Note: the PDK is modified. The flow below ran on ASAP7 with modified .lib files, in which the cells' delays, pin capacitances and power were randomly rescaled. The results are therefore not those of the original ASAP7. The other PDK files (.lef, .gds, wire RC) are unchanged.

## config.mk

```make
export PLATFORM = asap7
export DESIGN_NAME = rom_loader
export DESIGN_NICKNAME = d
export VERILOG_FILES = /design/src/rtl/rom_loader_pkg.sv /design/src/rtl/rom_loader_byte_packer.sv /design/src/rtl/rom_loader.sv
export SDC_FILE = /design/constraint.sdc
export NUM_CORES = 1
export LEC_CHECK = 0
export BUFFER_PORTS_ARGS = -buffer_cell BUFx2_ASAP7_75t_R
export CAP_MARGIN = 20
export CELL_PAD_IN_SITES_DETAIL_PLACEMENT = 0
export CELL_PAD_IN_SITES_GLOBAL_PLACEMENT = 2
export CORE_MARGIN = 1
export CORE_UTILIZATION = 42
export CORNER = TC
export DETAILED_ROUTE_END_ITERATION = 12
export PLACE_DENSITY_LB_ADDON = 0.08
export REMOVE_ABC_BUFFERS = 1
export SLEW_MARGIN = 0
export SYNTH_ARGS = -nofsm -noshare
export SYNTH_HDL_FRONTEND = slang
export SYNTH_SLANG_ARGS = --single-unit
export TC_NLDM_LIB_FILES = /design/modified/asap7sc7p5t_AO_RVT_TT_nldm_211120.lib /design/modified/asap7sc7p5t_INVBUF_RVT_TT_nldm_220122.lib /design/modified/asap7sc7p5t_OA_RVT_TT_nldm_211120.lib /design/modified/asap7sc7p5t_SIMPLE_RVT_TT_nldm_211120.lib /design/modified/asap7sc7p5t_SEQ_RVT_TT_nldm_220123.lib
```

## constraint.sdc

```tcl
# times in ps, capacitances in fF
create_clock -name clk -period 405 [get_ports clk]
set_clock_uncertainty 10 [all_clocks]
set_input_delay 81 -clock clk [delete_from_list [all_inputs] [get_ports clk]]
set_output_delay 81 -clock clk [all_outputs]
set_load 1 [all_outputs]
```

## src/rtl/rom_loader_pkg.sv

```systemverilog
// rom_loader_pkg: shared bus types and loader FSM states for the boot ROM loader.
package rom_loader_pkg;
    typedef logic [31:0] mem_addr_t;
    typedef logic [31:0] word_t;
    typedef logic [7:0]  byte_t;
    localparam word_t ZERO_WORD = 32'h0000_0000;
    typedef enum logic [2:0] {IDLE, LEN, DATA, DONE, ERR} state_t;
endpackage

```

## src/rtl/rom_loader_byte_packer.sv

```systemverilog
// rom_byte_packer: merges stream bytes into little-endian words and registers
// one byte-selected ROM write when a word completes or the payload ends.
module rom_byte_packer
    import rom_loader_pkg::*;
(
    input  logic      clk,
    input  logic      rst_n,
    input  logic      clr,
    input  logic      push,
    input  byte_t     data,
    input  logic [1:0] lane,
    input  logic      last,
    input  mem_addr_t addr,
    output logic      w_en,
    output mem_addr_t w_addr,
    output word_t     w_data,
    output logic [3:0] w_sel
);
    word_t      acc, merged;
    logic [3:0] sel, merged_sel;
    logic       flush;
    assign merged     = acc | (word_t'(data) << {lane, 3'b000});
    assign merged_sel = sel | (4'b0001 << lane);
    assign flush      = push && (lane == 2'd3 || last);
    always_ff @(posedge clk or negedge rst_n) begin
        if (!rst_n) begin
            acc    <= ZERO_WORD;
            sel    <= '0;
            w_en   <= 1'b0;
            w_addr <= '0;
            w_data <= ZERO_WORD;
            w_sel  <= '0;
        end else begin
            w_en <= flush;
            if (flush) begin
                w_addr <= addr;
                w_data <= merged;
                w_sel  <= merged_sel;
            end
            // Flushing clears the buffer in the same cycle so the next word starts empty.
            acc <= (clr || flush) ? ZERO_WORD : push ? merged : acc;
            sel <= (clr || flush) ? 4'b0000 : push ? merged_sel : sel;
        end
    end
endmodule

```

## src/rtl/rom_loader.sv

```systemverilog
// rom_loader: length-prefixed byte stream to ROM word writes, holding the core
// in reset until the final write has landed.
module rom_loader
    import rom_loader_pkg::*;
#(
    parameter mem_addr_t   BASE_ADDR      = 32'h0000_0000,
    parameter int unsigned MAX_LEN        = 65536,
    parameter int unsigned TIMEOUT_CYCLES = 1_000_000
) (
    input  logic       clk,
    input  logic       rst_n,
    input  logic       start_i,
    input  logic       byte_valid_i,
    input  byte_t      byte_data_i,
    output logic       byte_ready_o,
    output logic       w_en_o,
    output mem_addr_t  w_addr_o,
    output word_t      w_data_o,
    output logic [3:0] w_sel_o,
    output logic       busy_o,
    output logic       done_o,
    output logic       err_o,
    output logic       cpu_rst_n_o
);
    state_t      state, next;
    logic [31:0] cnt, len, timer, len_full;
    logic        xfer, push, last, fin, tout, restart;
    assign xfer     = byte_valid_i & byte_ready_o;
    assign push     = xfer && state == DATA;
    assign len_full = {byte_data_i, len[31:8]};
    assign last     = cnt == len - 32'd1;
    assign restart  = start_i && state inside {IDLE, DONE, ERR};
    // fin marks the cycle the final write is on the bus; no timeout applies there.
    assign tout     = !xfer && !fin && timer + 32'd1 == TIMEOUT_CYCLES;
    always_comb begin
        next = state;
        case (state)
            IDLE, DONE, ERR: next = start_i ? LEN : state;
            LEN: begin
                if (xfer && cnt == 32'd3)
                    next = len_full == 32'd0 ? DONE : len_full > MAX_LEN ? ERR : DATA;
                else if (tout)
                    next = ERR;
            end
            DATA:    next = fin ? DONE : tout ? ERR : DATA;
            default: next = IDLE;
        endcase
    end
    always_ff @(posedge clk or negedge rst_n) begin
        if (!rst_n) begin
            state        <= IDLE;
            cnt          <= '0;
            len          <= '0;
            timer        <= '0;
            fin          <= 1'b0;
            byte_ready_o <= 1'b0;
            busy_o       <= 1'b0;
            done_o       <= 1'b0;
            err_o        <= 1'b0;
            cpu_rst_n_o  <= 1'b0;
        end else begin
            state        <= next;
            fin          <= push && last;
            byte_ready_o <= next == LEN || (next == DATA && !(push && last));
            busy_o       <= next inside {LEN, DATA};
            done_o       <= next == DONE;
            err_o        <= next == ERR;
            cpu_rst_n_o  <= next == DONE;
            if (restart) begin
                cnt   <= '0;
                len   <= '0;
                timer <= '0;
            end else if (xfer) begin
                cnt   <= (state == LEN && cnt == 32'd3) ? 32'd0 : cnt + 32'd1;
                len   <= state == LEN ? len_full : len;
                timer <= '0;
            end else if (state inside {LEN, DATA}) begin
                timer <= timer + 32'd1;
            end
        end
    end
    rom_byte_packer u_packer (
        .clk    (clk),
        .rst_n  (rst_n),
        .clr    (restart),
        .push   (push),
        .data   (byte_data_i),
        .lane   (cnt[1:0]),
        .last   (last),
        .addr   (BASE_ADDR + {cnt[31:2], 2'b00}),
        .w_en   (w_en_o),
        .w_addr (w_addr_o),
        .w_data (w_data_o),
        .w_sel  (w_sel_o)
    );
endmodule

```

## asap7_excerpts/config.mk

```make
# Some lines of asap7/config.mk
# The design's config.mk overrides what is set with ?=.
export DONT_USE_CELLS          = *x1p*_ASAP7* *xp*_ASAP7*
export DONT_USE_CELLS          += SDF* ICG*
export IO_PLACER_H             ?= M4
export IO_PLACER_V             ?= M5
export MIN_ROUTING_LAYER       ?= M2
export MIN_CLK_ROUTING_LAYER   ?= M4
export MAX_ROUTING_LAYER       ?= M7
```

## asap7_excerpts/tech.lef

```lef
# Some lines of asap7/lef/asap7_tech_1x_201209.lef
LAYER M2
  TYPE ROUTING ;
  DIRECTION HORIZONTAL ;
  WIDTH 0.018 ;
  PITCH 0.045 0.036 ;
END M2
LAYER M3
  TYPE ROUTING ;
  DIRECTION VERTICAL ;
  PITCH 0.036 ;
  WIDTH 0.018 ;
END M3
LAYER M4
  TYPE ROUTING ;
  DIRECTION HORIZONTAL ;
  PITCH 0.048 ;
  WIDTH 0.024 ;
END M4
LAYER M5
  TYPE ROUTING ;
  DIRECTION VERTICAL ;
  PITCH 0.048 ;
  WIDTH 0.024 ;
END M5
LAYER M6
  TYPE ROUTING ;
  DIRECTION HORIZONTAL ;
  PITCH 0.064 ;
  WIDTH 0.032 ;
END M6
LAYER M7
  TYPE ROUTING ;
  DIRECTION VERTICAL ;
  PITCH 0.064 ;
  WIDTH 0.032 ;
  TYPE ROUTING ;
  DIRECTION VERTICAL ;
END M7
# Some lines of asap7/lef/asap7sc7p5t_28_R_1x_220121a.lef
SITE asap7sc7p5t
  CLASS CORE ;
  SIZE 0.054 BY 0.270 ;
END asap7sc7p5t
```

## asap7_excerpts/setRC.tcl

```tcl
# Some lines of asap7/setRC.tcl
# Resistance in kohm and capacitance in fF, per um of wire. Final timing uses extracted values instead.
set_layer_rc -layer M2 -resistance 4.62311E-02 -capacitance 1.84542E-01
set_layer_rc -layer M3 -resistance 3.63251E-02 -capacitance 1.53955E-01
set_layer_rc -layer M4 -resistance 2.03083E-02 -capacitance 1.89434E-01
set_layer_rc -layer M5 -resistance 1.93005E-02 -capacitance 1.71593E-01
set_layer_rc -layer M6 -resistance 1.18619E-02 -capacitance 1.76146E-01
set_layer_rc -layer M7 -resistance 1.25311E-02 -capacitance 1.47030E-01
set_wire_rc -signal -resistance 3.23151E-02 -capacitance 1.73323E-01
set_wire_rc -clock -resistance 5.13971E-02 -capacitance 1.44549E-01
```

## asap7_excerpts/modified/cells.lib

```liberty
/* Modified .lib (not the original ASAP7 values) */
/* Excerpt of the modified library that the flow read. Cells: for some kinds of gate, the type with
   the most instances after synthesis (run 1). Some cells of the worst setup path after layout (run
   1) are included. Some of that path's arcs have their delay table, with only the index points near
   the path's slews and loads. Further tables are examples, with their first few index points only.
   All files have the units and conditions of the first. Everything else is left out. */
/* /design/modified/asap7sc7p5t_AO_RVT_TT_nldm_211120.lib (modified) */
library (asap7sc7p5t_AO_RVT_TT_nldm_211120) {
  delay_model : table_lookup;
  capacitive_load_unit (1,ff);
  leakage_power_unit : "1pW";
  time_unit : "1ps";
  voltage_unit : "1V";
  nom_voltage : 0.7;
  lu_table_template (delay_template_7x7_x1) {
    variable_1 : input_net_transition;
    variable_2 : total_output_net_capacitance;
  }
  cell (AO21x1_ASAP7_75t_R) {
    area : 0.08748;
    leakage_power () {
      value : 160.16;
    }
    pin (Y) {
      direction : output;
      function : "(A1 * A2) + (B)";
      max_capacitance : 46.08;
    }
    pin (A1) {
      direction : input;
      capacitance : 0.528224;
    }
    pin (A2) {
      direction : input;
      capacitance : 0.541519;
    }
    pin (B) {
      direction : input;
      capacitance : 0.5422;
    }
  }
  cell (AOI211x1_ASAP7_75t_R) {
    area : 0.17496;
    pin (Y) {
      direction : output;
      function : "(!A1 * !B * !C) + (!A2 * !B * !C)";
      max_capacitance : 46.08;
      timing () {
        related_pin : "A1";
        timing_sense : negative_unate;
        timing_type : combinational;
        cell_fall (delay_template_7x7_x1) {
          index_1 ("40, 80");
          index_2 ("0.72, 1.44");
          values ( \
            "20.167, 24.4875", \
            "25.8945, 31.1883" \
          );
        }
      }
    }
    pin (A1) {
      direction : input;
      capacitance : 0.780284;
    }
    pin (A2) {
      direction : input;
      capacitance : 0.859805;
    }
    pin (B) {
      direction : input;
      capacitance : 0.836638;
    }
    pin (C) {
      direction : input;
      capacitance : 0.91598;
    }
  }
}
/* /design/modified/asap7sc7p5t_INVBUF_RVT_TT_nldm_220122.lib (modified) */
library (asap7sc7p5t_INVBUF_RVT_TT_nldm_211120) {
  lu_table_template (delay_template_7x7_x1) {
    variable_1 : input_net_transition;
    variable_2 : total_output_net_capacitance;
  }
  power_lut_template (power_template_7x7_x1) {
    variable_1 : input_transition_time;
    variable_2 : total_output_net_capacitance;
  }
  cell (BUFx2_ASAP7_75t_R) {
    area : 0.0729;
    leakage_power () {
      value : 178.718;
    }
    pin (Y) {
      direction : output;
      function : "A";
      max_capacitance : 92.16;
      internal_power () {
        related_pin : "A";
        rise_power (power_template_7x7_x1) {
          index_1 ("5, 10, 20");
          index_2 ("1.44, 2.88, 5.76");
          values ( \
            "0.191172, 0.200314, 0.20857", \
            "0.187163, 0.195546, 0.204895", \
            "0.178817, 0.184169, 0.190171" \
          );
        }
      }
    }
    pin (A) {
      direction : input;
      capacitance : 0.42208;
    }
  }
  cell (BUFx3_ASAP7_75t_R) {
    area : 0.08748;
    pin (Y) {
      direction : output;
      function : "A";
      max_capacitance : 92.16;
      timing () {
        related_pin : "A";
        timing_sense : positive_unate;
        timing_type : combinational;
        cell_rise (delay_template_7x7_x1) {
          index_1 ("5, 10, 20");
          index_2 ("11.52, 23.04, 46.08");
          values ( \
            "19.3961, 29.3883, 49.2261", \
            "20.5443, 30.5293, 50.3797", \
            "22.5948, 32.5834, 52.436" \
          );
        }
      }
    }
    pin (A) {
      direction : input;
      capacitance : 0.497376;
    }
  }
  cell (INVx1_ASAP7_75t_R) {
    area : 0.04374;
    leakage_power () {
      value : 46.0429;
    }
    pin (Y) {
      direction : output;
      function : "!A";
      max_capacitance : 46.08;
      timing () {
        related_pin : "A";
        timing_sense : negative_unate;
        timing_type : combinational;
        cell_rise (delay_template_7x7_x1) {
          index_1 ("5, 10, 20");
          index_2 ("0.72, 1.44, 2.88");
          values ( \
            "7.45972, 10.6286, 16.8215", \
            "9.39531, 12.5452, 18.6979", \
            "12.5207, 16.4901, 22.8578" \
          );
        }
      }
    }
    pin (A) {
      direction : input;
      capacitance : 0.51454;
    }
  }
}
/* /design/modified/asap7sc7p5t_OA_RVT_TT_nldm_211120.lib (modified) */
library (asap7sc7p5t_OA_RVT_TT_nldm_211120) {
  lu_table_template (delay_template_7x7_x1) {
    variable_1 : input_net_transition;
    variable_2 : total_output_net_capacitance;
  }
  cell (OA21x2_ASAP7_75t_R) {
    area : 0.10206;
    leakage_power () {
      value : 248.951;
    }
    pin (Y) {
      direction : output;
      function : "(A1 * B) + (A2 * B)";
      max_capacitance : 92.16;
      timing () {
        related_pin : "A1";
        timing_sense : positive_unate;
        timing_type : combinational;
        cell_rise (delay_template_7x7_x1) {
          index_1 ("5, 10");
          index_2 ("1.44, 2.88");
          values ( \
            "13.4623, 15.8161", \
            "14.433, 16.7852" \
          );
        }
      }
    }
    pin (A1) {
      direction : input;
      capacitance : 0.510309;
    }
    pin (A2) {
      direction : input;
      capacitance : 0.5381;
    }
    pin (B) {
      direction : input;
      capacitance : 0.526842;
    }
  }
}
/* /design/modified/asap7sc7p5t_SIMPLE_RVT_TT_nldm_211120.lib (modified) */
library (asap7sc7p5t_SIMPLE_RVT_TT_nldm_211120) {
  lu_table_template (delay_template_7x7_x1) {
    variable_1 : input_net_transition;
    variable_2 : total_output_net_capacitance;
  }
  power_lut_template (power_template_7x7_x1) {
    variable_1 : input_transition_time;
    variable_2 : total_output_net_capacitance;
  }
  cell (AND3x1_ASAP7_75t_R) {
    area : 0.08748;
    leakage_power () {
      value : 171.292;
    }
    pin (Y) {
      direction : output;
      function : "(A * B * C)";
      max_capacitance : 46.08;
      timing () {
        related_pin : "C";
        timing_sense : positive_unate;
        timing_type : combinational;
        cell_fall (delay_template_7x7_x1) {
          index_1 ("80, 160");
          index_2 ("0.72, 1.44");
          values ( \
            "25.827, 28.0919", \
            "33.6157, 36.0926" \
          );
        }
      }
      internal_power () {
        related_pin : "C";
        rise_power (power_template_7x7_x1) {
          index_1 ("5, 10, 20");
          index_2 ("0.72, 1.44");
          values ( \
            "0.106726, 0.111382", \
            "0.103217, 0.107659", \
            "0.0980426, 0.102073" \
          );
        }
      }
    }
    pin (A) {
      direction : input;
      capacitance : 0.477702;
    }
    pin (B) {
      direction : input;
      capacitance : 0.447942;
    }
    pin (C) {
      direction : input;
      capacitance : 0.447355;
    }
  }
  cell (NAND2x1_ASAP7_75t_R) {
    area : 0.08748;
    leakage_power () {
      value : 133.204;
    }
    pin (Y) {
      direction : output;
      function : "(!A) + (!B)";
      max_capacitance : 46.08;
    }
    pin (A) {
      direction : input;
      capacitance : 0.980281;
    }
    pin (B) {
      direction : input;
      capacitance : 0.980428;
    }
  }
  cell (NAND3x1_ASAP7_75t_R) {
    area : 0.16038;
    pin (Y) {
      direction : output;
      function : "(!A) + (!B) + (!C)";
      max_capacitance : 46.08;
      timing () {
        related_pin : "C";
        timing_sense : negative_unate;
        timing_type : combinational;
        cell_fall (delay_template_7x7_x1) {
          index_1 ("10, 20");
          index_2 ("1.44, 2.88, 5.76");
          values ( \
            "12.6345, 16.8096, 25.1087", \
            "14.584, 18.9191, 27.2304" \
          );
        }
      }
    }
    pin (A) {
      direction : input;
      capacitance : 1.28064;
    }
    pin (B) {
      direction : input;
      capacitance : 1.24773;
    }
    pin (C) {
      direction : input;
      capacitance : 1.19592;
    }
  }
  cell (NOR2x1_ASAP7_75t_R) {
    area : 0.08748;
    leakage_power () {
      value : 64.8296;
    }
    pin (Y) {
      direction : output;
      function : "(!A * !B)";
      max_capacitance : 46.08;
      timing () {
        related_pin : "A";
        timing_sense : negative_unate;
        timing_type : combinational;
        cell_rise (delay_template_7x7_x1) {
          index_1 ("5, 10");
          index_2 ("0.72, 1.44");
          values ( \
            "9.97086, 12.985", \
            "11.5862, 14.6242" \
          );
        }
      }
    }
    pin (A) {
      direction : input;
      capacitance : 0.831129;
    }
    pin (B) {
      direction : input;
      capacitance : 0.844259;
    }
  }
  cell (OR3x1_ASAP7_75t_R) {
    area : 0.08748;
    leakage_power () {
      value : 130.398;
    }
    pin (Y) {
      direction : output;
      function : "(A) + (B) + (C)";
      max_capacitance : 46.08;
    }
    pin (A) {
      direction : input;
      capacitance : 0.461377;
    }
    pin (B) {
      direction : input;
      capacitance : 0.431388;
    }
    pin (C) {
      direction : input;
      capacitance : 0.431611;
    }
  }
  cell (OR4x1_ASAP7_75t_R) {
    area : 0.10206;
    pin (Y) {
      direction : output;
      function : "(A) + (B) + (C) + (D)";
      max_capacitance : 46.08;
      timing () {
        related_pin : "D";
        timing_sense : positive_unate;
        timing_type : combinational;
        cell_fall (delay_template_7x7_x1) {
          index_1 ("10, 20, 40");
          index_2 ("0.72, 1.44");
          values ( \
            "35.8004, 39.6557", \
            "37.5715, 41.4467", \
            "40.8131, 44.677" \
          );
        }
      }
    }
    pin (A) {
      direction : input;
      capacitance : 0.465016;
    }
    pin (B) {
      direction : input;
      capacitance : 0.430447;
    }
    pin (C) {
      direction : input;
      capacitance : 0.427266;
    }
    pin (D) {
      direction : input;
      capacitance : 0.442441;
    }
  }
  cell (TIEHIx1_ASAP7_75t_R) {
    area : 0.04374;
    leakage_power () {
      value : 1.26264;
    }
    pin (H) {
      direction : output;
      function : "1";
    }
  }
  cell (XNOR2x2_ASAP7_75t_R) {
    area : 0.16038;
    leakage_power () {
      value : 418.67;
    }
    pin (Y) {
      direction : output;
      function : "(A * B) + (!A * !B)";
      max_capacitance : 92.16;
      timing () {
        related_pin : "A";
        timing_sense : positive_unate;
        timing_type : combinational;
        when : "B";
        cell_rise (delay_template_7x7_x1) {
          index_1 ("5, 10");
          index_2 ("1.44, 2.88");
          values ( \
            "15.8643, 18.5416", \
            "16.7008, 19.3777" \
          );
        }
      }
    }
    pin (A) {
      direction : input;
      capacitance : 0.778124;
    }
    pin (B) {
      direction : input;
      capacitance : 0.752278;
    }
  }
}
/* /design/modified/asap7sc7p5t_SEQ_RVT_TT_nldm_220123.lib (modified) */
library (asap7sc7p5t_SEQ_RVT_TT_nldm_220123) {
  lu_table_template (delay_template_7x7) {
    variable_1 : input_net_transition;
    variable_2 : total_output_net_capacitance;
  }
  power_lut_template (passive_power_template_7x1) {
    variable_1 : input_transition_time;
  }
  cell (DFFASRHQNx1_ASAP7_75t_R) {
    area : 0.37908;
    leakage_power () {
      value : 253.928;
    }
    pin (QN) {
      direction : output;
      function : "IQN";
      max_capacitance : 46.08;
      timing () {
        related_pin : "CLK";
        timing_sense : non_unate;
        timing_type : rising_edge;
        cell_rise (delay_template_7x7) {
          index_1 ("5, 10, 20");
          index_2 ("1.44, 2.88, 5.76");
          values ( \
            "36.7072, 42.251, 51.4207", \
            "37.8271, 43.3748, 52.545", \
            "40.0194, 45.561, 54.7281" \
          );
        }
      }
    }
    pin (CLK) {
      direction : input;
      capacitance : 0.328658;
      internal_power () {
        when : "(!D * !RESETN * !SETN * !QN)";
        rise_power (passive_power_template_7x1) {
          index_1 ("5, 10");
          values ( \
            "0.355129, 0.351264" \
          );
        }
      }
    }
    pin (D) {
      direction : input;
      capacitance : 0.398792;
    }
    pin (RESETN) {
      direction : input;
      capacitance : 0.525251;
    }
    pin (SETN) {
      direction : input;
      capacitance : 0.766409;
    }
    ff (IQN,IQNN) {
      clear : "!SETN";
      clocked_on : "CLK";
      next_state : "!D";
      preset : "!RESETN";
    }
  }
}
```

# results with the modified .lib
After elaboration in Yosys (flattened, before gate mapping)
Cells that the tools add are included.
{"block": "word_totals", "out_inout_bits": 74, "ff_bits": 207}
{"block": "classes", "muxes": 21, "n_addsub": 3, "n_reduce_logical": 26, "n_bitwise": 3, "n_lt_le_gt_ge": 1, "eq_ne": 12, "n_shift": 2}
{"op": "$mux 32", "count": 11}
{"op": "$add 32x1->32 const B", "count": 2}
{"op": "$eq 32x2->1 const B", "count": 1}
{"op": "$eq 32x20->1 const B", "count": 1}
{"op": "$eq 32x32->1", "count": 1}
{"op": "$gt 32x17->1 const B", "count": 1}
{"op": "$logic_not 32->1", "count": 1}
{"op": "$or 32x32->32", "count": 1}
{"op": "$shl 8x5->32", "count": 1}
{"op": "$sub 32x1->32 const B", "count": 1}
{"op": "$mux 3", "count": 7}
{"op": "$eq 3x2->1 const B", "count": 4}
{"op": "$reduce_bool 2->1", "count": 5}
{"op": "$logic_and 1x1->1", "count": 9}
{"op": "$pmux 3 s3", "count": 1}
{"op": "$mux 4", "count": 2}
{"op": "$eq 3x1->1 const B", "count": 2}
{"op": "$eq 3x3->1 const B", "count": 2}
{"op": "$reduce_bool 3->1", "count": 2}
{"op": "$or 4x4->4", "count": 1}
{"op": "$shl 1x2->4 const A", "count": 1}
{"op": "$logic_not 1->1", "count": 3}
{"op": "$logic_not 3->1", "count": 1}
{"op": "$logic_or 1x1->1", "count": 3}
{"op": "4 further kinds", "count": 4}

Depth between registers and ports, before layout
Gate-level depths: netlist (run 1).
{"block": "depth", "word_depth": 10, "ltp_mapped": 14, "mapped_depth_nobuf": 10}

Modules after synthesis
From an unflattened synthesis (run 1), not the netlist that was laid out.
{"block": "unflattened", "hier_cells": 1288, "area_unflattened_um2": 180.763}
{"module": "rom_loader", "instances": 1, "area_per_inst_um2": 106.653, "seq_area_each_um2": 39.045, "cells_each": 791}
{"module": "rom_byte_packer", "instances": 1, "area_per_inst_um2": 74.110, "seq_area_each_um2": 39.803, "cells_each": 497}

Worst setup path after synthesis (run 1)
Ideal clock, no wire load.
{"block": "synth_path", "kind": "reg-to-reg", "startpoint": "register cnt[0]", "endpoint": "register cnt[30]", "stages_incl_launch_ff": 9, "t_arrival_ps": 341.6, "path_slack_ps": 41.5, "synth_period_minus_slack_ps": 363.5, "n_path_buf": 0, "cell_sequence": "DFFASRHQNx1 -> OR2x2 -> OR5x1 -> AO21x2 -> OR5x1 -> OR5x1 -> OR5x1 -> XOR2x2 -> AND2x2"}
{"block": "synth_via", "elab_chain_len": 5, "word_cells_on_any_way": 6, "classes_between": "add/sub (1); eq/ne (1); mux (3); reduce/logical (1)"}
{"item": "start: declaration", "line_no": "rom_loader.sv:26", "text": "logic [31:0] cnt, len, timer, len_full;"}
{"item": "start signal: assignment", "line_no": "rom_loader.sv:74", "text": "cnt <= (state == LEN && cnt == 32'd3) ? 32'd0 : cnt + 32'd1;"}
{"item": "branches (longest 2 deep; another with $add 32x1->32)"}
{"item": "$mux 32 *", "line_no": "rom_loader.sv:74"}
{"item": "$mux 32 *", "line_no": "rom_loader.sv:73", "text": "end else if (xfer) begin"}
{"item": "$mux 32 *", "line_no": "rom_loader.sv:69", "text": "if (restart) begin"}
Every way passes the cells marked *. The select of a mux whose other input is x is not followed.
A chain may end at the register's enable or synchronous reset.

Final worst setup path (run 1)
{"block": "layout_path", "startpoint": "register len[2]", "endpoint": "register u_packer.sel[2]"}
{"block": "layout_via", "elab_chain_len": 6, "word_cells_on_any_way": 7, "classes_between": "add/sub (1); eq/ne (1); mux (1); reduce/logical (4)"}
{"item": "start: declaration", "line_no": "rom_loader.sv:26"}
{"item": "start signal: assignment", "line_no": "rom_loader.sv:75", "text": "len <= state == LEN ? len_full : len;"}
{"item": "$sub 32x1->32 *", "line_no": "rom_loader.sv:31", "text": "assign last = cnt == len - 32'd1;"}
{"item": "$eq 32x32->1 *", "line_no": "rom_loader.sv:31"}
{"item": "$logic_or 1x1->1 *", "line_no": "rom_loader_byte_packer.sv:24", "text": "assign flush = push && (lane == 2'd3 || last);"}
{"item": "$logic_and 1x1->1 *", "line_no": "rom_loader_byte_packer.sv:24"}
{"item": "$logic_or 1x1->1 *", "line_no": "rom_loader_byte_packer.sv:42", "text": "sel <= (clr || flush) ? 4'b0000 : push ? merged_sel : sel;"}
{"item": "$mux 4 / $reduce_bool 2->1 (equally long branches)"}
{"item": "end signal: assignment", "line_no": "rom_loader_byte_packer.sv:42"}
{"item": "end: declaration", "line_no": "rom_loader_byte_packer.sv:20", "text": "logic [3:0] sel, merged_sel;"}
Mark *: on every way between the ends. The rest lies on a longest branch, timed or not.

Use of the excerpt's cells after synthesis (run 1)
{"cell_type": "DFFASRHQNx1", "count": 206, "area_um2": 78.090}
{"cell_type": "INVx1", "count": 167, "area_um2": 7.305}
{"cell_type": "AND3x1", "count": 155, "area_um2": 13.559}
{"cell_type": "BUFx2", "count": 139, "area_um2": 10.133}
{"cell_type": "AO21x1", "count": 78, "area_um2": 6.823}
{"cell_type": "NAND2x1", "count": 62, "area_um2": 5.424}
{"cell_type": "OA21x2", "count": 51, "area_um2": 5.205}
{"cell_type": "OR3x1", "count": 46, "area_um2": 4.024}
{"cell_type": "XNOR2x2", "count": 43, "area_um2": 6.896}
{"cell_type": "OR4x1", "count": 14, "area_um2": 1.429}
{"cell_type": "NOR2x1", "count": 11, "area_um2": 0.962}
{"cell_type": "BUFx3", "count": 6, "area_um2": 0.525}
{"cell_type": "AOI211x1", "count": 5, "area_um2": 0.875}
{"cell_type": "NAND3x1", "count": 3, "area_um2": 0.481}
{"cell_type": "TIEHIx1", "count": 1, "area_um2": 0.044}
{"cell_type": "other types (20)", "count": 315, "area_um2": 36.450}
{"cell_type": "total", "count": 1302, "area_um2": 178.226}

Worst setup path after layout (run 1), arc by arc
Loads are pin plus wire capacitance. Wire resistance can move a delay away from a plain table lookup.
{"block": "layout_path_start", "kind": "reg-to-reg", "launch_clk_at_ps": 59.9}
{"cell_type": "DFFASRHQNx1", "pins": "CLK->QN", "edge_in_out": "rise->rise", "input_wire_delay_ps": 0.0, "input_slew_ps": 8.3, "output_load_fF": 3.87, "arc_delay_ps": 46.0, "out_arrival_ps": 105.9}
{"cell_type": "AND5x1", "pins": "C->Y", "edge_in_out": "rise->rise", "input_wire_delay_ps": 0.1, "input_slew_ps": 31.8, "output_load_fF": 3.62, "arc_delay_ps": 42.5, "out_arrival_ps": 148.6}
{"cell_type": "AND5x1", "pins": "D->Y", "edge_in_out": "rise->rise", "input_wire_delay_ps": 0.5, "input_slew_ps": 32.1, "output_load_fF": 0.54, "arc_delay_ps": 33.5, "out_arrival_ps": 182.7}
{"cell_type": "BUFx3", "pins": "A->Y", "edge_in_out": "rise->rise", "input_wire_delay_ps": 0.0, "input_slew_ps": 11.7, "output_load_fF": 19.16, "arc_delay_ps": 24.6, "out_arrival_ps": 207.3}
{"cell_type": "AOI211x1", "pins": "A1->Y", "edge_in_out": "rise->fall", "input_wire_delay_ps": 4.1, "input_slew_ps": 44.6, "output_load_fF": 0.54, "arc_delay_ps": 19.7, "out_arrival_ps": 231.0}
{"cell_type": "OR4x1", "pins": "D->Y", "edge_in_out": "fall->fall", "input_wire_delay_ps": 0.0, "input_slew_ps": 21.6, "output_load_fF": 0.96, "arc_delay_ps": 39.1, "out_arrival_ps": 270.2}
{"cell_type": "AOI211x1", "pins": "B->Y", "edge_in_out": "fall->rise", "input_wire_delay_ps": 0.1, "input_slew_ps": 14.9, "output_load_fF": 0.52, "arc_delay_ps": 13.1, "out_arrival_ps": 283.4}
{"cell_type": "AND5x1", "pins": "D->Y", "edge_in_out": "rise->rise", "input_wire_delay_ps": 0.0, "input_slew_ps": 19.8, "output_load_fF": 1.30, "arc_delay_ps": 34.5, "out_arrival_ps": 317.9}
{"cell_type": "NAND3x1", "pins": "C->Y", "edge_in_out": "rise->fall", "input_wire_delay_ps": 0.1, "input_slew_ps": 16.3, "output_load_fF": 1.92, "arc_delay_ps": 15.2, "out_arrival_ps": 333.2}
{"cell_type": "BUFx6f", "pins": "A->Y", "edge_in_out": "fall->fall", "input_wire_delay_ps": 0.1, "input_slew_ps": 19.6, "output_load_fF": 47.72, "arc_delay_ps": 22.1, "out_arrival_ps": 355.5}
{"cell_type": "AND3x1", "pins": "C->Y", "edge_in_out": "fall->fall", "input_wire_delay_ps": 29.2, "input_slew_ps": 96.2, "output_load_fF": 1.19, "arc_delay_ps": 28.9, "out_arrival_ps": 413.6}
{"cell_type": "AO33x2", "pins": "B1->Y", "edge_in_out": "fall->fall", "input_wire_delay_ps": 0.1, "input_slew_ps": 10.4, "output_load_fF": 0.45, "arc_delay_ps": 33.5, "out_arrival_ps": 447.2}
{"block": "layout_capture", "t_arrival_ps": 447.2, "required_ps": 448.5, "path_slack_ps": 1.3}

# results with the modified .lib
==> impl_metrics.ini, run 1 <==
[route]
wire_per_inst_um = 2.42
drcViolationCount = 0
drt-pass1-iter-count = 4
vias = 12598
routed_wl_mm = 4.08
vias_per_cell = 7.47
drtAntennaViolNets = 0
drt_iter0_markers = 302

[cts]
cts_setup_buffers = 0
cts.sink_count = 206
clk_latency_ps = 61
hold_buffers = 0
cts_tree = done
path_clk_slew_ps = 8
numCtsBuffers = 29
cts_resized = 0
clock_path_buffers = 3
h-tree-depth = 1
cts-root-buf = BUFx4

[synthesis]
yosysTopAreaCellShare_pct = 43.8
syn_area_um2 = 178
ys_ff_latch = 206
yosysSeqAreaShare_pct = 43.8
ys_async_sr_fraction_pct = 100
syn_inst = 1302
ys_types = 35
yosys.area.top_type = DFFASRHQNx1
yosys.area_share.simple_pct = 21.9
synthFlopType = DFFASRHQNx1
synth_comb_area_leader = simple AND/OR/NAND/NOR gates
ys_top_cells_by_area = DFFASRHQNx1 44%, AND3x1 7.6%, BUFx2 5.7%
synth_fa_ha_area_share_pct = 0
synth_compound_area_share_pct = 17.2
syn_area_per_cell_um2 = 0.137
synth_xor_area_share_pct = 6.84
yosysWarnings = 1

[worst_setup_path]
cp-endpoint = u_packer.sel[2]
path_class = register to register
timing.critical_path.mode_cell = AND5x1
cpPeakStageDelay_ps = 46
crit_required_ps = 448
worstPathArrival_ps = 447
r2r_cells = 11
path_cells = AND5x1 > AND5x1 > BUFx3 > AOI211x1 > OR4x1 > AOI211x1 > AND5x1 > NAND3x1 > BUFx6f > AND3x1 > AO33x2
timing.rr.start = len[2]
cp_max_fo = 68
slowest_stage = DFFASRHQNx1
r2r_setup_slack_ps = 1
worst-path-stages = 11
cp-end-kind = register
path_delay_family = simple AND/OR/NAND/NOR gates
critPathBufInv = 2
startpoint = len[2]
startpoint_type = register
r2r-end = u_packer.sel[2]

[min_path]
min_path_type = input port to async pin

[global_routing]
gr-total-overflow = 0
gr-usage-all-layers_pct = 9.59
grt_start_max_net_pins = 103
grt_pass1_wl_mm = 6.34
grt_use_m4_pct = 1.80
grt_pass1_vias = 11531
grtUsagem2_pct = 23.4
busiest_layer = M2
gr-usage-m3_pct = 20.1

[pwr]
combPwrFrac_pct = 37.0
ir_drop_mv = 4.38
p_leak_nw = 205
power.total_w = 0.00250
power_frac_clock_pct = 20.9
switching_share_pct = 25.3
p_per_area_nw_per_um2 = 12600
p_int_w = 0.00186
p_seq_share_pct = 42.0
switchingPower_w = 0.000632

[timing]
fin_tns_setup_ps = 0
slew_headroom_pct = 39.0
tightest_slew_ps = 195
layout_setup_ws_ps = 1.27
hold_violations = 0
drv_slew = 0
finalCritPeriodShare_pct = 99.7
rsz0062_at_grt = false
fin_crit_ps = 404
timing.fmax_mhz = 2480
setup_violations = 0

[layout]
final_cell_area_um2 = 198
drive_above_1_share_pct = 27.0
final_util_pct = 47.6
antenna_cells = 0
area_growth_pct = 11.0
fin_nets = 1530

[place]
port_buffers = 83
post-dp-hpwl_mm = 2.76
dp_slack_ps = 21.8
dpl_cell_area_um2 = 191
gp_congestion = 0.566

[floorplan]
start_util_pct = 42.9
die_h_um = 22.6
fp.dieW_um = 22.6
ioPinCount = 86
coreArea_um2 = 416
die_area_um2 = 511
rows = 75

[flow_run]
drv_cap = 0

[outcome]
outcome = finished, final reports clean
## cell usage in the layout (no fill, tap or decap), types with 25 or more instances in the layout
cell type    count
BUFx8           32
AOI21x1         53
TIEHIx1        206
OR3x1           46
OA21x2          51
BUFx3           38
XNOR2x2         43
NAND2x1         62
AND3x1         155
DFFASRHQNx1    206
AND2x2          39
AO21x1          78
XOR2x2          33
OA211x2         46
BUFx2           94
AND4x1          30
AND5x1          25
INVx1          167
## layer usage
| metal | wire length, µm | vias to the layer above | share of wire [%] |
|---|---|---|---|
| M1 | - | 4618 | - |
| M2 | 1680 | 7353 | 41 |
| M3 | 2060 | 540 | 50 |
| M4 | 251 | 87 | 6.1 |
| M5 | 91 | 0 | 2.2 |
| M6 | 0 | 0 | 0 |
| M7 | 0 | - | 0 |
## layout make-up
class	instances	area (µm²)
clock inverter	2	0.190
timing repair buffer	125	10.0
tie	208	9.10
tap	150	4.37
multi-input combinational	779	81.8
clock buffer	47	6.78
sequential	206	78.1
fill	2320	218
inverter	169	7.42
## cells by family after synthesis
group,Yosys count
AO/OA/AOI/OAI,281
XOR/XNOR,76
other,2
buffers and inverters,315
AND/OR/NAND/NOR,422
flip-flops,206
## how the worst min path moves through the flow
| stage | from | endpoint | slack [ps] |
|---|---|---|---|
| 3_3_place_gp | timer[26] | timer[26] | 28 |
| 5_1_grt | rst_n | u_packer.w_addr[7] | 24 |
| 3_5_place_dp | timer[26] | timer[26] | 29 |
| 6_report | rst_n | u_packer.w_addr[7] | 22 |
| 2_1_floorplan | timer[20] | timer[20] | 27 |
| 4_1_cts | timer[26] | timer[26] | 29 |
## registers in the layout (all words and copies together), names as in the netlist
name,flops
state,2
byte_ready_o,1
u_packer.w_data,32
len,32
fin,1
busy_o,1
timer,32
err_o,1
u_packer.acc,32
u_packer.w_addr,30
u_packer.w_en,1
u_packer.w_sel,4
cpu_rst_n_o,1
cnt,32
u_packer.sel,4
## power groups by stage
stage	registers [W]	logic, W	clock network [W]
floorplan	0.00107	0.000688	0
finish	0.00105	0.000924	0.000523
detailed placement	0.00106	0.000929	0
global placement	0.00106	0.000927	0
CTS	0.00105	0.000933	0.000532
global route	0.00106	0.000976	0.000554
## per-stage QoR
stage,hold WS (ps),instances
2_1_floorplan,26.6,1362
3_3_place_gp,28.4,1637
3_5_place_dp,28.5,1637
4_1_cts,28.7,1686
5_1_grt,24.1,1686
6_report,21.8,1686
## synthesized netlist by cell type (12+ instances only)
cell type	n
OA211x2	46
AO221x1	12
AND2x2	39
BUFx2	139
INVx1	167
DFFASRHQNx1	206
OR4x1	14
XNOR2x2	43
XOR2x2	33
OA21x2	51
AND4x1	30
OR2x2	21
OAI21x1	21
AOI21x1	53
AND3x1	155
AND5x1	25
OR3x1	46
OR5x1	15
AO21x1	78
NAND2x1	62
Note: power is estimated with default switching activity, not from simulation.
==> inputs of run 2 (changes only) <==
--- a/config.mk
+++ b/config.mk
@@ -5,6 +5,7 @@
 export SDC_FILE = /design/constraint.sdc
 export NUM_CORES = 1
 export LEC_CHECK = 0
+export ABC_AREA = 1
 export BUFFER_PORTS_ARGS = -buffer_cell BUFx2_ASAP7_75t_R
 export CAP_MARGIN = 20
 export CELL_PAD_IN_SITES_DETAIL_PLACEMENT = 0
# results with the modified .lib
==> run 2 against run 1 <==
Count of clock-buffer cells in the layout down 26; clock power fell by 6.9%; utilization down 0.26 points; critical path depth is 3 higher; sequential share of layout area fell by 2.8 points; power is 18% higher; register-to-register slack improved by 43 ps; largest cell class unchanged.
==> impl_metrics.ini, run 2 <==
[outcome]
outcome = finished, final reports clean

[worst_setup_path]
cp_max_fo = 66
startpoint = len[1]
path_delay_family = simple AND/OR/NAND/NOR gates
startpoint_type = register
path_cells = AND2x2 > AND3x2 > AND2x2 > AND2x4 > NAND2x1 > XOR2x2 > NOR2x1 > OAI21x1 > NOR2x1 > NAND2x1 > OA31x2 > BUFx6f > OAI21x1 > OAI21x1
slowest_stage = DFFASRHQNx1
timing.critical_path.mode_cell = OAI21x1
timing.rr.start = len[1]
cpPeakStageDelay_ps = 43
r2r_cells = 14
worstPathArrival_ps = 385
r2r-end = u_packer.w_addr[6]
path_class = register to register
r2r_setup_slack_ps = 44
crit_required_ps = 429
cp-end-kind = register
critPathBufInv = 1

[synthesis]
yosysWarnings = 1
synthFlopType = DFFASRHQNx1
ys_ff_latch = 206
ys_types = 37
ys_top_cells_by_area = DFFASRHQNx1 41%, OAI21x1 13%, AND3x1 4.3%
synth_commonest_cells = 219 x OAI21x1, 206 x DFFASRHQNx1, 184 x INVx1
yosys.area.top_type = DFFASRHQNx1
synth_most_common_cell = OAI21x1
ys_async_sr_fraction_pct = 100
syn_area_um2 = 192
yosysTopAreaCellShare_pct = 40.6
yosysSeqAreaShare_pct = 40.6
syn_area_per_cell_um2 = 0.137
syn_inst = 1408

[floorplan]
fp.dieW_um = 23.4
die_h_um = 23.4
start_util_pct = 42.8
ioPinCount = 86
coreArea_um2 = 449
rows = 78
die_area_um2 = 547

[timing]
finalCritPeriodShare_pct = 89.1
whs_ps = 25.8
timing.fmax_mhz = 2770
slew_headroom_pct = 54.8
rsz0062_at_grt = false
fin_tns_setup_ps = 0
hold_violations = 0
setup_violations = 0
fin_crit_ps = 361
tightest_slew_ps = 145
drv_slew = 0

[layout]
antenna_cells = 0
nFillCells = 2367
layout_common_cells = 219 x OAI21x1, 206 x DFFASRHQNx1, 206 x TIEHIx1
fin_nets = 1650
layout_commonest_cell = OAI21x1
regArea_um2 = 78.1
final_cell_area_um2 = 213
drive_above_1_share_pct = 23.7
area_growth_pct = 10.6
multiInputGateArea_um2 = 98.3

[cts]
cts.sink_count = 206
cts_tree = done
hold_buffers = 0
path_clk_slew_ps = 9
clock_path_buffers = 3
clk_latency_ps = 51
numCtsBuffers = 15
cts_resized = 0
h-tree-depth = 1
cts_setup_buffers = 0
cts-root-buf = BUFx8

[route]
drt_iter0_markers = 247
vias_per_cell = 7.31
vias = 13184
drt-pass1-iter-count = 3
wire_per_inst_um = 2.42
routed_wl_mm = 4.36
drcViolationCount = 0
drtAntennaViolNets = 0

[global_routing]
gr-usage-all-layers_pct = 9.48
gr-total-overflow = 0
grt_pass1_vias = 11988
grt_pass1_wl_mm = 6.72
grt_start_max_net_pins = 77

[min_path]
hold_start = timer[31]
holdPathEnd = timer[31]
min_path_type = register to register
holdPathStages = 1

[place]
post-dp-hpwl_mm = 3.13
port_buffers = 83
dpl_cell_area_um2 = 207
gp_congestion = 0.569

[pwr]
power.total_w = 0.00295
p_per_area_nw_per_um2 = 13900
p_leak_nw = 204
ir_drop_mv = 5.89

[flow_run]
drv_cap = 0
## run 2: worst max path at each step
stage,endpoint,cells past startpoint,slack (ps)
4_1_cts,u_packer.w_addr[9],14,52
5_1_grt,u_packer.w_addr[8],14,31
6_report,u_packer.w_addr[6],14,44
3_3_place_gp,u_packer.w_addr[11],14,60
2_1_floorplan,u_packer.acc[0],6,-312
3_5_place_dp,u_packer.w_addr[9],14,56
## run 2: logic make-up (layout without fill, tap and decap cells)
| logic type | after synthesis | in the layout | synth area share (%) |
|---|---|---|---|
| compound gates | 397 | 397 | 23.7 |
| other cells | 2 | 208 | 0.0455 |
| buf+inv | 287 | 320 | 8.23 |
| flops | 206 | 206 | 40.6 |
| xor+xnor | 58 | 58 | 4.84 |
| simple gates | 458 | 458 | 22.6 |
## run 2: per-stage QoR
step	std cells	setup slack, ps	utilization, %
after floorplan	1513	-312	-
after global placement	1777	60.1	46.0
after detailed placement	1777	55.7	46.0
after CTS	1803	52.2	47.3
after global routing	1803	31.3	47.3
final	1803	44.0	47.3
## run 2: power by group
| part | leakage [nW] | internal (W) | switching [W] |
|---|---|---|---|
| registers | 26.2 | 0.000706 | 0.0000858 |
| clock network | 10.8 | 0.000304 | 0.000183 |
| logic | 167 | 0.000884 | 0.000792 |
## run 2: layout make-up
class | count | area share [%]
clock inverter | 5 | 0.302
clock buffer | 21 | 2.45
inverter | 186 | 3.85
tie | 208 | 4.28
multi-input combinational | 913 | 46.2
timing repair buffer | 108 | 4.04
sequential | 206 | 36.7
tap | 156 | 2.14
## run 2: layer usage
layer | GRT usage, % | vias up | routed length (µm)
M1 | - | 4884 | -
M2 | 24.3 | 7695 | 1890
M3 | 19.1 | 537 | 2140
M4 | 1.40 | 68 | 246
M5 | 1.39 | 0 | 86
M6 | 0 | 0 | 0
M7 | 0 | - | 0
## run 2: worst register-to-register path, delay by kind of cell, from the launching register on
family                    cells  stage delay (ps)
xor gates and xnor gates      1               28
DFF                           1               43
buffers and inverters         1               29
AOI/OAI and AO/OA             4               88
and+or+nand+nor               8              147
==> inputs of run 3 (changes only) <==
--- a/config.mk
+++ b/config.mk
@@ -13,11 +13,14 @@
 export CORE_MARGIN = 1
 export CORE_UTILIZATION = 42
 export CORNER = TC
+export CTS_BUF_LIST = BUFx16f_ASAP7_75t_R
 export DETAILED_ROUTE_END_ITERATION = 12
 export PLACE_DENSITY_LB_ADDON = 0.08
 export REMOVE_ABC_BUFFERS = 1
 export SLEW_MARGIN = 0
 export SYNTH_ARGS = -nofsm -noshare
 export SYNTH_HDL_FRONTEND = slang
+export SYNTH_HIERARCHICAL = 1
+export SYNTH_MINIMUM_KEEP_SIZE = 0
 export SYNTH_SLANG_ARGS = --single-unit
 export TC_NLDM_LIB_FILES = /design/modified/asap7sc7p5t_AO_RVT_TT_nldm_211120.lib /design/modified/asap7sc7p5t_INVBUF_RVT_TT_nldm_220122.lib /design/modified/asap7sc7p5t_OA_RVT_TT_nldm_211120.lib /design/modified/asap7sc7p5t_SIMPLE_RVT_TT_nldm_211120.lib /design/modified/asap7sc7p5t_SEQ_RVT_TT_nldm_220123.lib
# results with the modified .lib
==> run 3 against run 2 <==
Sequential share of layout area down 2.5 points; sequential power down 16%; critical path type unchanged; die area increased by 10%; clock power is 8.4% higher; final cell count grew 12%; design area grew 8.4%; global-route usage shrank 0.29 points; synthesized cell count grew 17%.
==> impl_metrics.ini, run 3 <==
[outcome]
outcome = finished, final reports clean

[route]
wire_per_inst_um = 2.32
drt-pass1-iter-count = 3
vias = 14605
routed_wl_mm = 4.69
drtAntennaViolNets = 0
drt-m2-wl_mm = 2.10
route.m4.wl_um = 266
drt_iter0_markers = 246
routed-wl-m3_mm = 2.26
drcViolationCount = 0
vias_per_cell = 7.21

[layout]
final_cell_area_um2 = 230
drive_above_1_share_pct = 21.9
area_growth_pct = 7.93
antenna_cells = 0
fin_nets = 1862
layout_common_cells = 285 x INVx1, 215 x OAI21x1, 208 x DFFASRHQNx1, 208 x TIEHIx1, 129 x AND3x1
layout_commonest_cell = INVx1

[pwr]
ir_drop_mv = 4.43
p_leak_nw = 250
p_per_area_nw_per_um2 = 11600
power.total_w = 0.00267

[worst_setup_path]
cp-end-kind = register
path_class = register to register
timing.rr.start = len[12]
cp_max_fo = 32
timing.critical_path.mode_cell = AND2x2
slowest_stage = DFFASRHQNx1
r2r_setup_slack_ps = 27
path_delay_family = simple AND/OR/NAND/NOR gates
r2r_cells = 14
startpoint = len[12]
worstPathArrival_ps = 406
cpPeakStageDelay_ps = 53
startpoint_type = register
cp-endpoint = u_packer/w_addr[2]
crit_required_ps = 432
path_cells = AND4x1 > AND2x2 > AND2x2 > AND4x1 > XOR2x2 > NOR2x1 > AND3x1 > AND3x1 > AND2x2 > AND2x2 > OAI21x1 > BUFx6f > NAND2x1 > OAI21x1
worst-path-stages = 14
r2r-end = u_packer/w_addr[2]
critPathBufInv = 1

[floorplan]
ioPinCount = 86
coreArea_um2 = 505
fp.dieW_um = 24.5
die_h_um = 24.5
start_util_pct = 42.3
die_area_um2 = 603
rows = 83

[flow_run]
drv_cap = 0

[cts]
cts_tree = done
cts-root-buf = BUFx16f
path_clk_slew_ps = 8
h-tree-depth = 1
numCtsBuffers = 16
cts.sink_count = 208
cts_setup_buffers = 0
clock_path_buffers = 3
cts_resized = 0
hold_buffers = 0
clk_latency_ps = 44

[min_path]
holdPathStages = 1
hold_start = timer[31]
min_path_type = register to register

[synthesis]
syn_area_um2 = 214
ys_top_cells_by_area = DFFASRHQNx1 37%, OAI21x1 12%, INVx1 5.8%
synth_most_common_cell = INVx1
synthFlopType = DFFASRHQNx1
yosysSeqAreaShare_pct = 36.9
synth_commonest_cells = 281 x INVx1, 215 x OAI21x1, 208 x DFFASRHQNx1
yosysWarnings = 33
syn_area_per_cell_um2 = 0.130
yosys.area.top_type = DFFASRHQNx1
syn_inst = 1642
ys_types = 45
yosysTopAreaCellShare_pct = 36.9
ys_async_sr_fraction_pct = 100
ys_ff_latch = 208

[timing]
setup_violations = 0
fin_crit_ps = 378
timing.fmax_mhz = 2640
drv_slew = 0
slew_headroom_pct = 32.7
rsz0062_at_grt = false
finalCritPeriodShare_pct = 93.5
tightest_slew_ps = 215
hold_violations = 0
layout_setup_ws_ps = 26.5

[global_routing]
grt_use_m4_pct = 1.74
gr-usage-all-layers_pct = 9.19
grt_pass1_wl_mm = 7.28
grtUsagem2_pct = 23.9
gr-total-overflow = 0
grt_start_max_net_pins = 73
gr-usage-m3_pct = 18.2
grt_pass1_vias = 13171
busiest_layer = M2

[place]
dp_slack_ps = 40.0
port_buffers = 85
gp_congestion = 0.574
post-dp-hpwl_mm = 3.43
dpl_cell_area_um2 = 224
run 3: kinds of logic (layout without fill, tap and decap cells):
family	Yosys count	after routing	synth area share, %
xor gates and xnor gates	52	52	3.91
other	3	210	0.0615
DFF	208	208	36.9
AOI/OAI and AO/OA	382	382	21.1
buffers and inverters	422	432	11.8
and+or+nand+nor	575	575	26.3
run 3: worst min-delay path by stage:
stage          slack, ps         to
2_1_floorplan         23  timer[31]
3_3_place_gp          24  timer[31]
3_5_place_dp          24  timer[31]
4_1_cts               24  timer[31]
5_1_grt               26  timer[31]
6_report              24  timer[31]
run 3: stage by stage:
| step | hold slack, ps | instances | setup TNS (ps) | util [%] |
|---|---|---|---|---|
| floorplan | 23.4 | 1721 | -23701 | - |
| global placement | 24.4 | 1998 | 0 | 44.5 |
| detailed placement | 24.3 | 1998 | 0 | 44.5 |
| CTS | 24.2 | 2025 | 0 | 45.7 |
| global route | 25.6 | 2025 | 0 | 45.7 |
| finish | 24.0 | 2025 | 0 | 45.7 |
run 3: final cells by class:
type                    instances  area, µm²
fillers                      2752        274
multi-input cells            1009        109
flip-flops and latches        208       78.8
inverters                     294       13.2
tie cells                     210       9.19
repair buffers                111       8.89
clock buffers                  17       5.45
well taps                     166       4.84
clock inverters                10      0.627
run 3: worst reg2reg max path, stage by stage (launching register included):
cell and delay [ps]:
DFFASRHQNx1 53, AND4x1 39, AND2x2 19, AND2x2 16, AND4x1 31, XOR2x2 24
NOR2x1 10, AND3x1 18, AND3x1 18, AND2x2 15, AND2x2 18, OAI21x1 12
BUFx6f 18, NAND2x1 61, OAI21x1 9
run 3: per-layer routing:
layer  share of wire (%)  vias to the layer above
M1                     -                     5517
M2                    45                     8478
M3                    48                      554
M4                   5.7                       56
M5                   1.4                        0
M6                     0                        0
M7                     0                        -
run 3: power by group:
part	switching, W	internal (W)	total [W]
Sequential	0.0000610	0.000608	0.000669
Clock	0.000195	0.000333	0.000528
Combinational	0.000728	0.000742	0.00147
